$ cat config.mk
export PLATFORM = ihp-sg13g2
export DESIGN_NAME = uart_tx_fifo
export DESIGN_NICKNAME = d
export VERILOG_FILES = /design/src/rtl/uart_tx_fifo.sv
export SDC_FILE = /design/constraint.sdc
export NUM_CORES = 1
export LEC_CHECK = 0
export BUFFER_PORTS_ARGS = -buffer_cell sg13g2_buf_1
export CORE_ASPECT_RATIO = 0.9
export CORE_MARGIN = 30
export CORE_UTILIZATION = 55
export CTS_CLUSTER_SIZE = 8
export DETAILED_ROUTE_END_ITERATION = 10
export GPL_ROUTABILITY_DRIVEN = 0
export GPL_TIMING_DRIVEN = 1
export PLACE_DENSITY = 0.75
export SLEW_MARGIN = 30
export SYNTH_ARGS = -nofsm -noshare
export SYNTH_HDL_FRONTEND = slang
export SYNTH_SLANG_ARGS = --single-unit
$ cat constraint.sdc
create_clock -name i_clk -period 1.2 [get_ports i_clk]
set_input_delay 0.06 -clock i_clk [delete_from_list [all_inputs] [get_ports i_clk]]
set_output_delay 0.06 -clock i_clk [all_outputs]
set_load 0.1 [all_outputs]
$ cat src/rtl/uart_tx_fifo.sv
// 8N1 UART transmitter fed by a small byte FIFO. Bytes queued by the producer
// are streamed LSB first, and frames run back to back while the FIFO has data.
module uart_tx_fifo #(
  parameter int CLOCK_PER_BIT = 5208,
  parameter int FIFO_DEPTH    = 16
) (
  input  logic                          i_clk,
  input  logic                          i_rst,
  input  logic [7:0]                    i_TX_data,
  input  logic                          i_TX_valid,
  output logic                          o_TX_ready,
  output logic                          o_TX_bit,
  output logic                          o_TX_busy,
  output logic                          o_TX_done,
  output logic [$clog2(FIFO_DEPTH):0]   o_fifo_count
);
  localparam int PW = $clog2(FIFO_DEPTH);
  localparam int CW = (CLOCK_PER_BIT > 2) ? $clog2(CLOCK_PER_BIT) : 1;
  localparam logic [CW-1:0] CNT_LAST   = CW'(CLOCK_PER_BIT - 1);
  localparam logic [PW:0]   COUNT_FULL = (PW+1)'(FIFO_DEPTH);

  typedef enum logic [1:0] {IDLE, START, DATA, STOP} state_t;

  state_t        state_q, state_d;
  logic [7:0]    mem_q [FIFO_DEPTH];
  logic [PW-1:0] wr_ptr_q, wr_ptr_d;
  logic [PW-1:0] rd_ptr_q, rd_ptr_d;
  logic [PW:0]   count_q, count_d;
  logic [CW-1:0] counter_q, counter_d;
  logic [2:0]    bit_idx_q, bit_idx_d;
  logic [7:0]    tx_byte_q, tx_byte_d;
  logic          tx_bit_q, tx_bit_d;
  logic          busy_q, busy_d;
  logic          done_q, done_d;
  logic          wr_en;
  logic          pop;
  logic          bit_end;
  logic          fifo_has_data;

  assign o_TX_ready    = (count_q != COUNT_FULL) && !i_rst;
  assign wr_en         = i_TX_valid && o_TX_ready;
  assign bit_end       = (counter_q == CNT_LAST);
  assign fifo_has_data = (count_q != '0);

  assign o_TX_bit     = tx_bit_q;
  assign o_TX_busy    = busy_q;
  assign o_TX_done    = done_q;
  assign o_fifo_count = count_q;

  always_comb begin
    state_d   = state_q;
    counter_d = counter_q;
    bit_idx_d = bit_idx_q;
    tx_byte_d = tx_byte_q;
    tx_bit_d  = tx_bit_q;
    done_d    = 1'b0;
    pop       = 1'b0;

    case (state_q)
      IDLE: begin
        tx_bit_d  = 1'b1;
        counter_d = '0;
        if (fifo_has_data) begin
          pop       = 1'b1;
          tx_byte_d = mem_q[rd_ptr_q];
          tx_bit_d  = 1'b0;
          state_d   = START;
        end
      end
      START: begin
        if (bit_end) begin
          counter_d = '0;
          tx_bit_d  = tx_byte_q[0];
          bit_idx_d = 3'd0;
          state_d   = DATA;
        end else begin
          counter_d = counter_q + 1'b1;
        end
      end
      DATA: begin
        if (bit_end) begin
          counter_d = '0;
          if (bit_idx_q != 3'd7) begin
            bit_idx_d = bit_idx_q + 3'd1;
            tx_bit_d  = tx_byte_q[bit_idx_d];
          end else begin
            tx_bit_d = 1'b1;
            state_d  = STOP;
          end
        end else begin
          counter_d = counter_q + 1'b1;
        end
      end
      STOP: begin
        if (bit_end) begin
          counter_d = '0;
          done_d    = 1'b1;
          // Chain straight into the next start bit so queued bytes leave no idle gap.
          if (fifo_has_data) begin
            pop       = 1'b1;
            tx_byte_d = mem_q[rd_ptr_q];
            tx_bit_d  = 1'b0;
            state_d   = START;
          end else begin
            tx_bit_d = 1'b1;
            state_d  = IDLE;
          end
        end else begin
          counter_d = counter_q + 1'b1;
        end
      end
      default: begin
        state_d   = IDLE;
        tx_bit_d  = 1'b1;
        counter_d = '0;
      end
    endcase

    wr_ptr_d = wr_en ? wr_ptr_q + PW'(1) : wr_ptr_q;
    rd_ptr_d = pop   ? rd_ptr_q + PW'(1) : rd_ptr_q;

    case ({wr_en, pop})
      2'b10:   count_d = count_q + 1'b1;
      2'b01:   count_d = count_q - 1'b1;
      default: count_d = count_q;
    endcase

    busy_d = (state_d != IDLE);
  end

  // Storage needs no reset: the pointers and count define which entries are live.
  always_ff @(posedge i_clk) begin
    if (wr_en) begin
      mem_q[wr_ptr_q] <= i_TX_data;
    end
  end

  always_ff @(posedge i_clk) begin
    if (i_rst) begin
      state_q   <= IDLE;
      wr_ptr_q  <= '0;
      rd_ptr_q  <= '0;
      count_q   <= '0;
      counter_q <= '0;
      bit_idx_q <= '0;
      tx_byte_q <= '0;
      tx_bit_q  <= 1'b1;
      busy_q    <= 1'b0;
      done_q    <= 1'b0;
    end else begin
      state_q   <= state_d;
      wr_ptr_q  <= wr_ptr_d;
      rd_ptr_q  <= rd_ptr_d;
      count_q   <= count_d;
      counter_q <= counter_d;
      bit_idx_q <= bit_idx_d;
      tx_byte_q <= tx_byte_d;
      tx_bit_q  <= tx_bit_d;
      busy_q    <= busy_d;
      done_q    <= done_d;
    end
  end

endmodule

==> results of run 1 <==
synth_stat cells:
cell,instances,share of area
dfrbpq_1,174,0.56
mux2_1,142,0.17
nor2_1,39,0.019
buf_1,34,0.016
mux4_1,33,0.083
a21oi_1,30,0.018
nor2b_1,23,0.014
nand2_1,22,0.010
buf_2,14,0.0084
xnor2_1,13,0.012
buf_4,11,0.010
and2_1,10,0.0060
o21ai_1,10,0.0060
xor2_1,10,0.0095
a21o_1,9,0.0075
nand2b_1,9,0.0054
nand3_1,9,0.0054
inv_1,8,0.0029
nor3_2,8,0.0086
nor3_1,6,0.0036
and3_1,5,0.0042
nand4_1,3,0.0021
nor4_2,3,0.0043
or2_1,3,0.0018
or3_1,3,0.0025
buf_8,2,0.0031
nand2_2,2,0.0014
a21o_2,1,0.00095
a21oi_2,1,0.00095
a221oi_1,1,0.00095
and4_1,1,0.00095
nor4_1,1,0.00072
tiehi,1,0.00048
placed cells by master (no fill, tap or decap), types with 2 or more instances in the layout:
master / instances
tiehi: 174
dfrbpq_1: 169
mux2_1: 142
buf_1: 92
buf_8: 63
mux4_1: 33
nor2_1: 28
inv_1: 21
a21oi_1: 20
buf_16: 18
buf_2: 17
nor2b_1: 16
nor3_2: 14
nand2_1: 14
xnor2_1: 13
a21oi_2: 11
nor2_2: 11
nand2_2: 10
o21ai_1: 10
xor2_1: 10
nand2b_1: 9
nand3_1: 9
and2_1: 9
a21o_1: 9
nor2b_2: 7
dfrbpq_2: 5
dlygate4sd3_1: 5
nor4_2: 4
and3_1: 4
or2_1: 3
nand4_1: 3
or3_1: 2
buf_4: 2
state kept, by name, indices dropped and copies added (netlist names), named ones only:
signal,cells
o_TX_busy,1
state_q,2
bit_idx_q,3
rd_ptr_q,4
o_fifo_count,5
counter_q,13
mem_q,128
o_TX_done,1
o_TX_bit,1
tx_byte_q,8
wr_ptr_q,4
through the flow:
stage               hold WS [ps]  worst slack [ps]  instances  power, W
finish                      73.0              -110        964    0.0174
global route                60.6              -210        964    0.0179
detailed placement           303              -106        875    0.0113
CTS                         47.0             -49.0        957    0.0173
floorplan                    247              -459        814    0.0107
global placement             299             -71.8        875    0.0112
timing repair:
item / CTS / global route
setup buffers: 15 / 10
endpoints found under the hold margin: 20 / 0
hold buffers: 5 / 0
resized for setup: 26 / 35
setup endpoints to repair: 120 / 166
pin swaps: 13 / 24
final cells by class:
type | count | area [um2]
clock buffers | 50 | 1510
clock inverters | 14 | 76.2
fillers | 1095 | 7670
inverters | 8 | 45.4
multi-input cells | 397 | 6260
flip-flops and latches | 174 | 8530
tie cells | 174 | 1260
repair buffers | 147 | 1720
report_power, final:
part / switching, W / internal, W / total (W)
Sequential: 0.000181 / 0.00857 / 0.00875
Clock: 0.00189 / 0.00400 / 0.00588
Combinational: 0.00142 / 0.00133 / 0.00275
metal layers:
metal | up-vias | global-route usage | part of all wire
Metal5 | - | 0 | 0.00027
Metal4 | 2 | 0.000673 | 0.023
Metal3 | 92 | 0.107 | 0.42
Metal2 | 2489 | 0.166 | 0.55
Metal1 | 2894 | - | -
path summary, 6_finish.rpt:
path	start	cells past startpoint	to	slack, ps
worst max-delay path	counter_q[1]$_SDFF_PP0_	8	o_fifo_count[1]$_SDFFE_PP0P_	-110
worst min-delay path	i_TX_data[6]	3	mem_q[8][6]$_DFFE_PP_	70
worst max register to register	counter_q[1]$_SDFF_PP0_	8	o_fifo_count[1]$_SDFFE_PP0P_	-110
worst min register to register	tx_byte_q[3]$_SDFFE_PP0P_	1	tx_byte_q[3]$_SDFFE_PP0P_	310
cell families (layout without fill, tap and decap cells):
family,after synthesis,after routing,synth area share
other cells,1,174,0.000477
simple gates,147,147,0.0897
flops,174,174,0.560
xor+xnor,23,23,0.0220
compound gates,52,52,0.0342
mux,175,175,0.252
buf+inv,69,219,0.0410
worst max-delay path, cell delays in order (launching register included):
cell and delay, ps:
dfrbpq_1 180, nand3_1 140, nor4_2 190, buf_2 140
buf_2 80, a21oi_2 90, nor4_2 150, or3_1 110
and3_1 110
==> flow_summary.ini, run 1 <==
[timing]
setup_violations = 53
maxSlewViolCount = 0
grt_setup_unrepaired = true
max_freq_mhz = 763
maxSlewHeadroom = 0.829
final_hold_viol_count = 0
tns_ps = -1650
post-route-min-period_ps = 1310
setup_ws_ps = -110
tightestPinTransition_ps = 428
skew_ps = 7.36
fin_crit_sh = 1.09
drv_fanout = 1

[pwr]
p_leak_nw = 633
ir_worst_vdd_mv = 37.4
power_density_nw_per_um2 = 895

[clocking]
insertion_delay_ps = 370
cts_htree_levels = 5
numCtsBuffers = 49
clkTransAtPathRegs_ps = 30
clock-sinks = 174
tritoncts = built
clk_path_buf_depth = 3
root_buffer = buf_8

[floorplanning]
io_pins = 20
start_util = 0.562
taps = 0
fp.dieH_um = 218
num_rows = 41
core_um2 = 27100
die_area_um2 = 51200
die-width_um = 235

[critical_path]
crit_fanout = 4
start_kind = flip-flop
cp-end-kind = flip-flop
worst_ep_arrival_time_ps = 1560
worstSetupPathType = reg2reg
worst_ep_required_time_ps = 1450

[cells_and_area]
area_growth_pct = 27.6
fin_area_um2 = 19400
drive_above_1_share = 0.173
finish.utilization = 0.717
n_antenna_cell = 0
final_nets = 962

[routing]
route.detailed.wl_per_inst_um = 26.8
drc = 0
via_per_inst = 5.68
drtPass1Iterations = 4
vias = 5477
drt_wl_total_um = 25900
drt_iter0_drc = 209
wl_metal4_um = 588
metal2_length_um = 14300
antenna_left = 0
dr_wl_metal3_um = 10900

[run_status]
violations = fanout limit, setup timing
status = finished, violations left

[placement]
placed_area_um2 = 17300
hpwl_um = 19100
port_buffers = 19

[synth]
synth.distinct_cells = 33
netlist_area_um2 = 15200
synth-seq-cells = 174
syn_area_per_cell_um2 = 23.7
yosysWarnings = 1
postSynthCellCount = 641
seq_area_frac_synth = 0.560

[min_path]
worstHoldPathType = in2reg

[run]
max_cap_violations = 0

[global_routing]
antenna_found_initial = 0
grt_max_degree = 17
grt_pass1_wl_um = 40000
grt.overflow.total = 0
grt_pass1_vias = 5928
grt_use_total = 0.0671
(Power assumes the default switching activity.)
==> run 2, diff against run 1 <==
--- a/config.mk
+++ b/config.mk
@@ -8,13 +8,12 @@
 export BUFFER_PORTS_ARGS = -buffer_cell sg13g2_buf_1
 export CORE_ASPECT_RATIO = 0.9
 export CORE_MARGIN = 30
-export CORE_UTILIZATION = 55
+export CORE_UTILIZATION = 50
 export CTS_CLUSTER_SIZE = 8
 export DETAILED_ROUTE_END_ITERATION = 10
 export GPL_ROUTABILITY_DRIVEN = 0
-export GPL_TIMING_DRIVEN = 1
-export PLACE_DENSITY = 0.75
-export SLEW_MARGIN = 30
+export GPL_TIMING_DRIVEN = 0
+export PLACE_DENSITY = 0.68
 export SYNTH_ARGS = -nofsm -noshare
 export SYNTH_HDL_FRONTEND = slang
 export SYNTH_SLANG_ARGS = --single-unit
==> run 2 against run 1 <==
Die area increased by 7.3%. Via count rose by 1.9%. Utilization fell by 5.2 points. Final area grew 2.0%. Total power rose by 2.4%. Clock-buffer cell count shrank 1. Setup slack improved by 12 ps. The run still ends with fanout limit, setup timing unresolved.
==> flow_summary.ini, run 2 (synthesized netlist as in run 1, its figures left out) <==
[run_status]
status = finished, violations left
violations = fanout limit, setup timing

[pwr]
p_leak_nw = 780
ir_worst_vdd_mv = 11.7
power_density_nw_per_um2 = 899
p_total_w = 0.0178

[clocking]
clkTransAtPathRegs_ps = 30
tritoncts = built
cts_htree_levels = 5
root_buffer = buf_8
clk_path_buf_depth = 3
numCtsBuffers = 49
insertion_delay_ps = 370
clock-sinks = 174

[critical_path]
r2r_setup_slack_ps = -100
worstSetupPathType = reg2reg
r2r_end = o_fifo_count[1]$_SDFFE_PP0P_
critical-path-top-delay-family = simple AND/OR/NAND/NOR gates
start_kind = flip-flop
crit_fanout = 7
cp_cell_sequence = nor2b_1, and4_1, a21o_2, buf_16, a21oi_1, o21ai_1, and3_1
cp-end-kind = flip-flop
path_buf_inv = 1
r2r_cells = 7
worst_ep_required_time_ps = 1450
crit_path_max_incr_delay_ps = 210
worst_ep_arrival_time_ps = 1550
r2r_start = counter_q[6]$_SDFF_PP0_
cp_slowest_cell = dfrbpq_1

[placement]
placed_area_um2 = 16900
hpwl_um = 19600
port_buffers = 11

[timing]
grt_setup_unrepaired = true
maxSlewViolCount = 0
tns_ps = -3610
final_hold_viol_count = 0
max_freq_mhz = 770
post-route-min-period_ps = 1300
setup_ws_ps = -98.7
maxSlewHeadroom = 0.831
skew_ps = 7.63
setup_violations = 106
fin_crit_sh = 1.08
drv_fanout = 1
tightestPinTransition_ps = 424

[floorplanning]
fp.dieH_um = 225
die-width_um = 244
taps = 0
die_area_um2 = 55000
io_pins = 20
num_rows = 43
core_um2 = 29800
start_util = 0.510

[global_routing]
grt_pass1_wl_um = 43100
grt_pass1_vias = 5886
grt.overflow.total = 0
antenna_found_initial = 0
grt_use_total = 0.0695
grt_max_degree = 17

[cells_and_area]
top_regs = mem_q (128), counter_q (13), tx_byte_q (8)
area_growth_pct = 30.3
drive_above_1_share = 0.196
fin_area_um2 = 19800
largest_reg_flops = 128
final_common_cell = tiehi
final_nets = 966
n_antenna_cell = 0
top_register = mem_q
layout_common_cells = tiehi, dfrbpq_1, mux2_1

[run]
max_cap_violations = 0

[min_path]
hold_path_depth = 4
worstHoldPathType = in2reg
hp-start = i_rst
holdPathEnd = bit_idx_q[2]$_SDFFE_PP0P_

[routing]
dr_wl_metal3_um = 12400
drc = 0
metal2_length_um = 15300
vias = 5583
antenna_left = 0
drt_wl_total_um = 28700
drt_iter0_drc = 253
wl_metal4_um = 870
route.detailed.wl_per_inst_um = 29.6
via_per_inst = 5.77
drtPass1Iterations = 4
==> run 2: report_power, final <==
group	total (W)	switching [W]	internal (W)
clock	0.00588	0.00189	0.00399
combinational	0.00317	0.00151	0.00166
sequential	0.00876	0.000185	0.00857
total	0.0178	0.00358	0.0142
==> run 2: worst max path at each step <==
stage,start,endpoint,slack (ps),depth (start not counted)
finish,counter_q[6]$_SDFF_PP0_,o_fifo_count[1]$_SDFFE_PP0P_,-100,7
global route,counter_q[0]$_SDFF_PP0_,flip-flop,-170,8
CTS,counter_q[2]$_SDFF_PP0_,rd_ptr_q[3]$_SDFFE_PP0P_,-120,9
detailed placement,flip-flop,tx_byte_q[3]$_SDFFE_PP0P_,-660,9
global placement,flip-flop,tx_byte_q[4]$_SDFFE_PP0P_,-340,7
floorplan,o_fifo_count[0]$_SDFFE_PP0P_,mem_q[9][0]$_DFFE_PP_,-460,8
==> run 2: through the flow <==
step / setup WS, ps / util / cells / hold WS, ps
2_1_floorplan: -459 / - / 814 / 247
3_3_place_gp: -340 / 0.561 / 825 / 269
3_5_place_dp: -660 / 0.568 / 854 / 271
4_1_cts: -117 / 0.658 / 956 / 69.5
5_1_grt: -171 / 0.665 / 967 / 85.5
6_report: -98.7 / 0.665 / 967 / 115
==> run 2: final cells by class <==
class	count	area (um2)
inverter	8	49.0
timing repair buffer	96	1280
tie	174	1260
clock buffer	49	1500
fill	1331	9990
clock inverter	14	76.2
sequential	174	8540
multi-input combinational	397	6270
buffer	55	831
==> run 2: tightest hold or removal path: cells and delay by family <==
kind | cells | cell delay [ps]
and+or+nand+nor | 1 | 80
buffers and inverters | 3 | 310
==> run 2: what timing repair did <==
item	in CTS	in global routing
hold buffers	8	0
setup buffers	35	14
gates resized for setup	117	29
endpoints found under the setup margin	171	173
pin swaps	28	17
endpoints found under the hold margin	48	0
==> run 2: metal layers <==
| metal | up-vias | part of all wire | GRT usage |
|---|---|---|---|
| Metal2 | 2568 | 0.54 | 0.170 |
| Metal1 | 2902 | - | - |
| Metal4 | 2 | 0.030 | 0.00125 |
| Metal5 | - | 0.00021 | 0 |
| Metal3 | 111 | 0.43 | 0.112 |
==> run 3, diff against run 2 <==
--- a/config.mk
+++ b/config.mk
@@ -8,12 +8,12 @@
 export BUFFER_PORTS_ARGS = -buffer_cell sg13g2_buf_1
 export CORE_ASPECT_RATIO = 0.9
 export CORE_MARGIN = 30
-export CORE_UTILIZATION = 50
+export CORE_UTILIZATION = 55
 export CTS_CLUSTER_SIZE = 8
 export DETAILED_ROUTE_END_ITERATION = 10
 export GPL_ROUTABILITY_DRIVEN = 0
 export GPL_TIMING_DRIVEN = 0
-export PLACE_DENSITY = 0.68
+export PLACE_DENSITY = 0.75
 export SYNTH_ARGS = -nofsm -noshare
 export SYNTH_HDL_FRONTEND = slang
 export SYNTH_SLANG_ARGS = --single-unit
==> run 3 against run 2 <==
The flow still finishes with violations (fanout limit, setup timing). Sequential share of layout area shrank 0.19 points. First-iteration DRC count is 14% higher. Critical path depth grew 3. Critical endpoint is now mem_q[6][2]$_DFFE_PP_.
==> flow_summary.ini, run 3 (synthesized netlist as in run 1, its figures left out) <==
[routing]
drtPass1Iterations = 6
via_per_inst = 5.94
vias = 5783
route.detailed.wl_per_inst_um = 30.8
drc = 0
drt_iter0_drc = 289
antenna_left = 0
drt_wl_total_um = 30000

[pwr]
p_leak_nw = 622
p_total_w = 0.0178
seqPwrFrac = 0.493
ir_worst_vdd_mv = 11.1
power_density_nw_per_um2 = 893
swShare = 0.204
p_clk_frac = 0.334
p_comb_frac = 0.173
power.switching_w = 0.00364
p_int_w = 0.0141

[timing]
maxSlewViolCount = 0
drv_fanout = 1
tightestPinTransition_ps = 425
grt_setup_unrepaired = true
skew_ps = 5.45
maxSlewHeadroom = 0.830
setup_ws_ps = -105
fin_crit_sh = 1.09
max_freq_mhz = 766
final_hold_viol_count = 0
setup_violations = 137
post-route-min-period_ps = 1310

[critical_path]
r2r_start = o_fifo_count[0]$_SDFFE_PP0P_
start_kind = flip-flop
r2r_cells = 10
cp-end-kind = flip-flop
cp_common_cell = buf_8
cp_slowest_cell = dfrbpq_2
r2r_end = mem_q[6][2]$_DFFE_PP_
crit_fanout = 8
worstSetupPathType = reg2reg
crit_path_max_incr_delay_ps = 190
cp_cell_sequence = nor4_2, a21oi_1, buf_4, buf_8, nand3_1, buf_2, buf_8, nor2b_2, buf_8, mux2_1
worst_ep_arrival_time_ps = 1550
r2r_setup_slack_ps = -110
worst_ep_required_time_ps = 1450

[floorplanning]
taps = 0
die_area_um2 = 51200
num_rows = 41
io_pins = 20
fp.dieH_um = 218
start_util = 0.562
core_um2 = 27100
die-width_um = 235

[clocking]
clkTransAtPathRegs_ps = 30
insertion_delay_ps = 370
cts_htree_levels = 5
root_buffer = buf_8
tritoncts = built
clock-sinks = 174
clk_path_buf_depth = 3
numCtsBuffers = 49

[global_routing]
grt_max_degree = 17
grt.overflow.total = 0
grt_pass1_wl_um = 44400
grt_use_total = 0.0763
grt_pass1_vias = 5953
antenna_found_initial = 0

[cells_and_area]
final_nets = 971
fill_cells = 1042
drive_above_1_share = 0.202
final_common_cell = tiehi
top_regs = mem_q (128), counter_q (13), tx_byte_q (8)
n_antenna_cell = 0
fin_cells = 973
largest_reg_flops = 128
layout_common_cells = tiehi, dfrbpq_1, mux2_1
finish.utilization = 0.735
top_register = mem_q
area_growth_pct = 30.9

[min_path]
hp-start = i_rst
worstHoldPathType = in2reg
hold_path_depth = 4
holdPathEnd = counter_q[4]$_SDFF_PP0_

[placement]
port_buffers = 11
hpwl_um = 19600
dp.cells = 854

[run_status]
status = finished, violations left
violations = fanout limit, setup timing

[run]
max_cap_violations = 0
[run 3: cell types whose count changed in the layout (fill, tap and decap cells not counted), sizes merged]
cell  delta
buf      +6
[run 3: repair_timing]
action                                  CTS  global route
pin swaps                                22            16
setup buffers                            35            17
endpoints found under the hold margin    47             0
resized for setup                       102            51
hold buffers                              8             0
endpoints found under the setup margin  174           175
[run 3: cell type report]
class	count	area, um2	area share
repair buffers	100	1360	0.0684
clock buffers	50	1510	0.0759
flip-flops and latches	174	8550	0.429
tie cells	174	1260	0.0634
clock inverters	14	76.2	0.00383
multi-input cells	397	6270	0.315
plain buffers	56	827	0.0416
inverters	8	49.0	0.00246
[run 3: per-stage QoR]
stage	worst slack [ps]	hold slack, ps	cell area (um2)	TNS [ps]
after CTS	-75.1	76.8	19500	-5180
final	-105	86.4	19900	-5770
after global routing	-180	77.8	19900	-16330
after floorplan	-459	247	16600	-41910
after detailed placement	-617	279	16900	-41630
after global placement	-361	268	16700	-15970
[run 3: metal layers]
layer / share of wire / GRT usage / wire length [um]
Metal2: 0.55 / 0.190 / 16400
Metal3: 0.41 / 0.118 / 12400
Metal4: 0.038 / 0.00471 / 1130
Metal5: 0 / 0 / 0
[run 3: how the worst max path moves through the flow]
stage                                       startpoint                         to  slack, ps  cells after the start
after floorplan           o_fifo_count[0]$_SDFFE_PP0P_      mem_q[9][0]$_DFFE_PP_       -460                      8
after global placement                       flip-flop  tx_byte_q[4]$_SDFFE_PP0P_       -360                      7
after detailed placement  o_fifo_count[0]$_SDFFE_PP0P_      mem_q[7][5]$_DFFE_PP_       -620                     11
after CTS                 o_fifo_count[1]$_SDFFE_PP0P_      mem_q[7][5]$_DFFE_PP_        -80                     10
after global routing           counter_q[0]$_SDFF_PP0_  bit_idx_q[2]$_SDFFE_PP0P_       -180                      9
final                     o_fifo_count[0]$_SDFFE_PP0P_      mem_q[6][2]$_DFFE_PP_       -110                     10
[run 3: worst max-delay path: cells and delay by family, from the launching register on]
kind            cells  cell delay, ps
compound gates      1             110
mux                 1             140
flops               1             190
simple gates        3             250
buf+inv             5             480
[run 3: power by group through the flow]
stage | Sequential (W) | Combinational (W) | Clock [W]
floorplan | 0.00900 | 0.00172 | 0
global placement | 0.00882 | 0.00232 | 0
detailed placement | 0.00884 | 0.00245 | 0
CTS | 0.00877 | 0.00290 | 0.00596
global route | 0.00881 | 0.00327 | 0.00621
finish | 0.00877 | 0.00308 | 0.00593
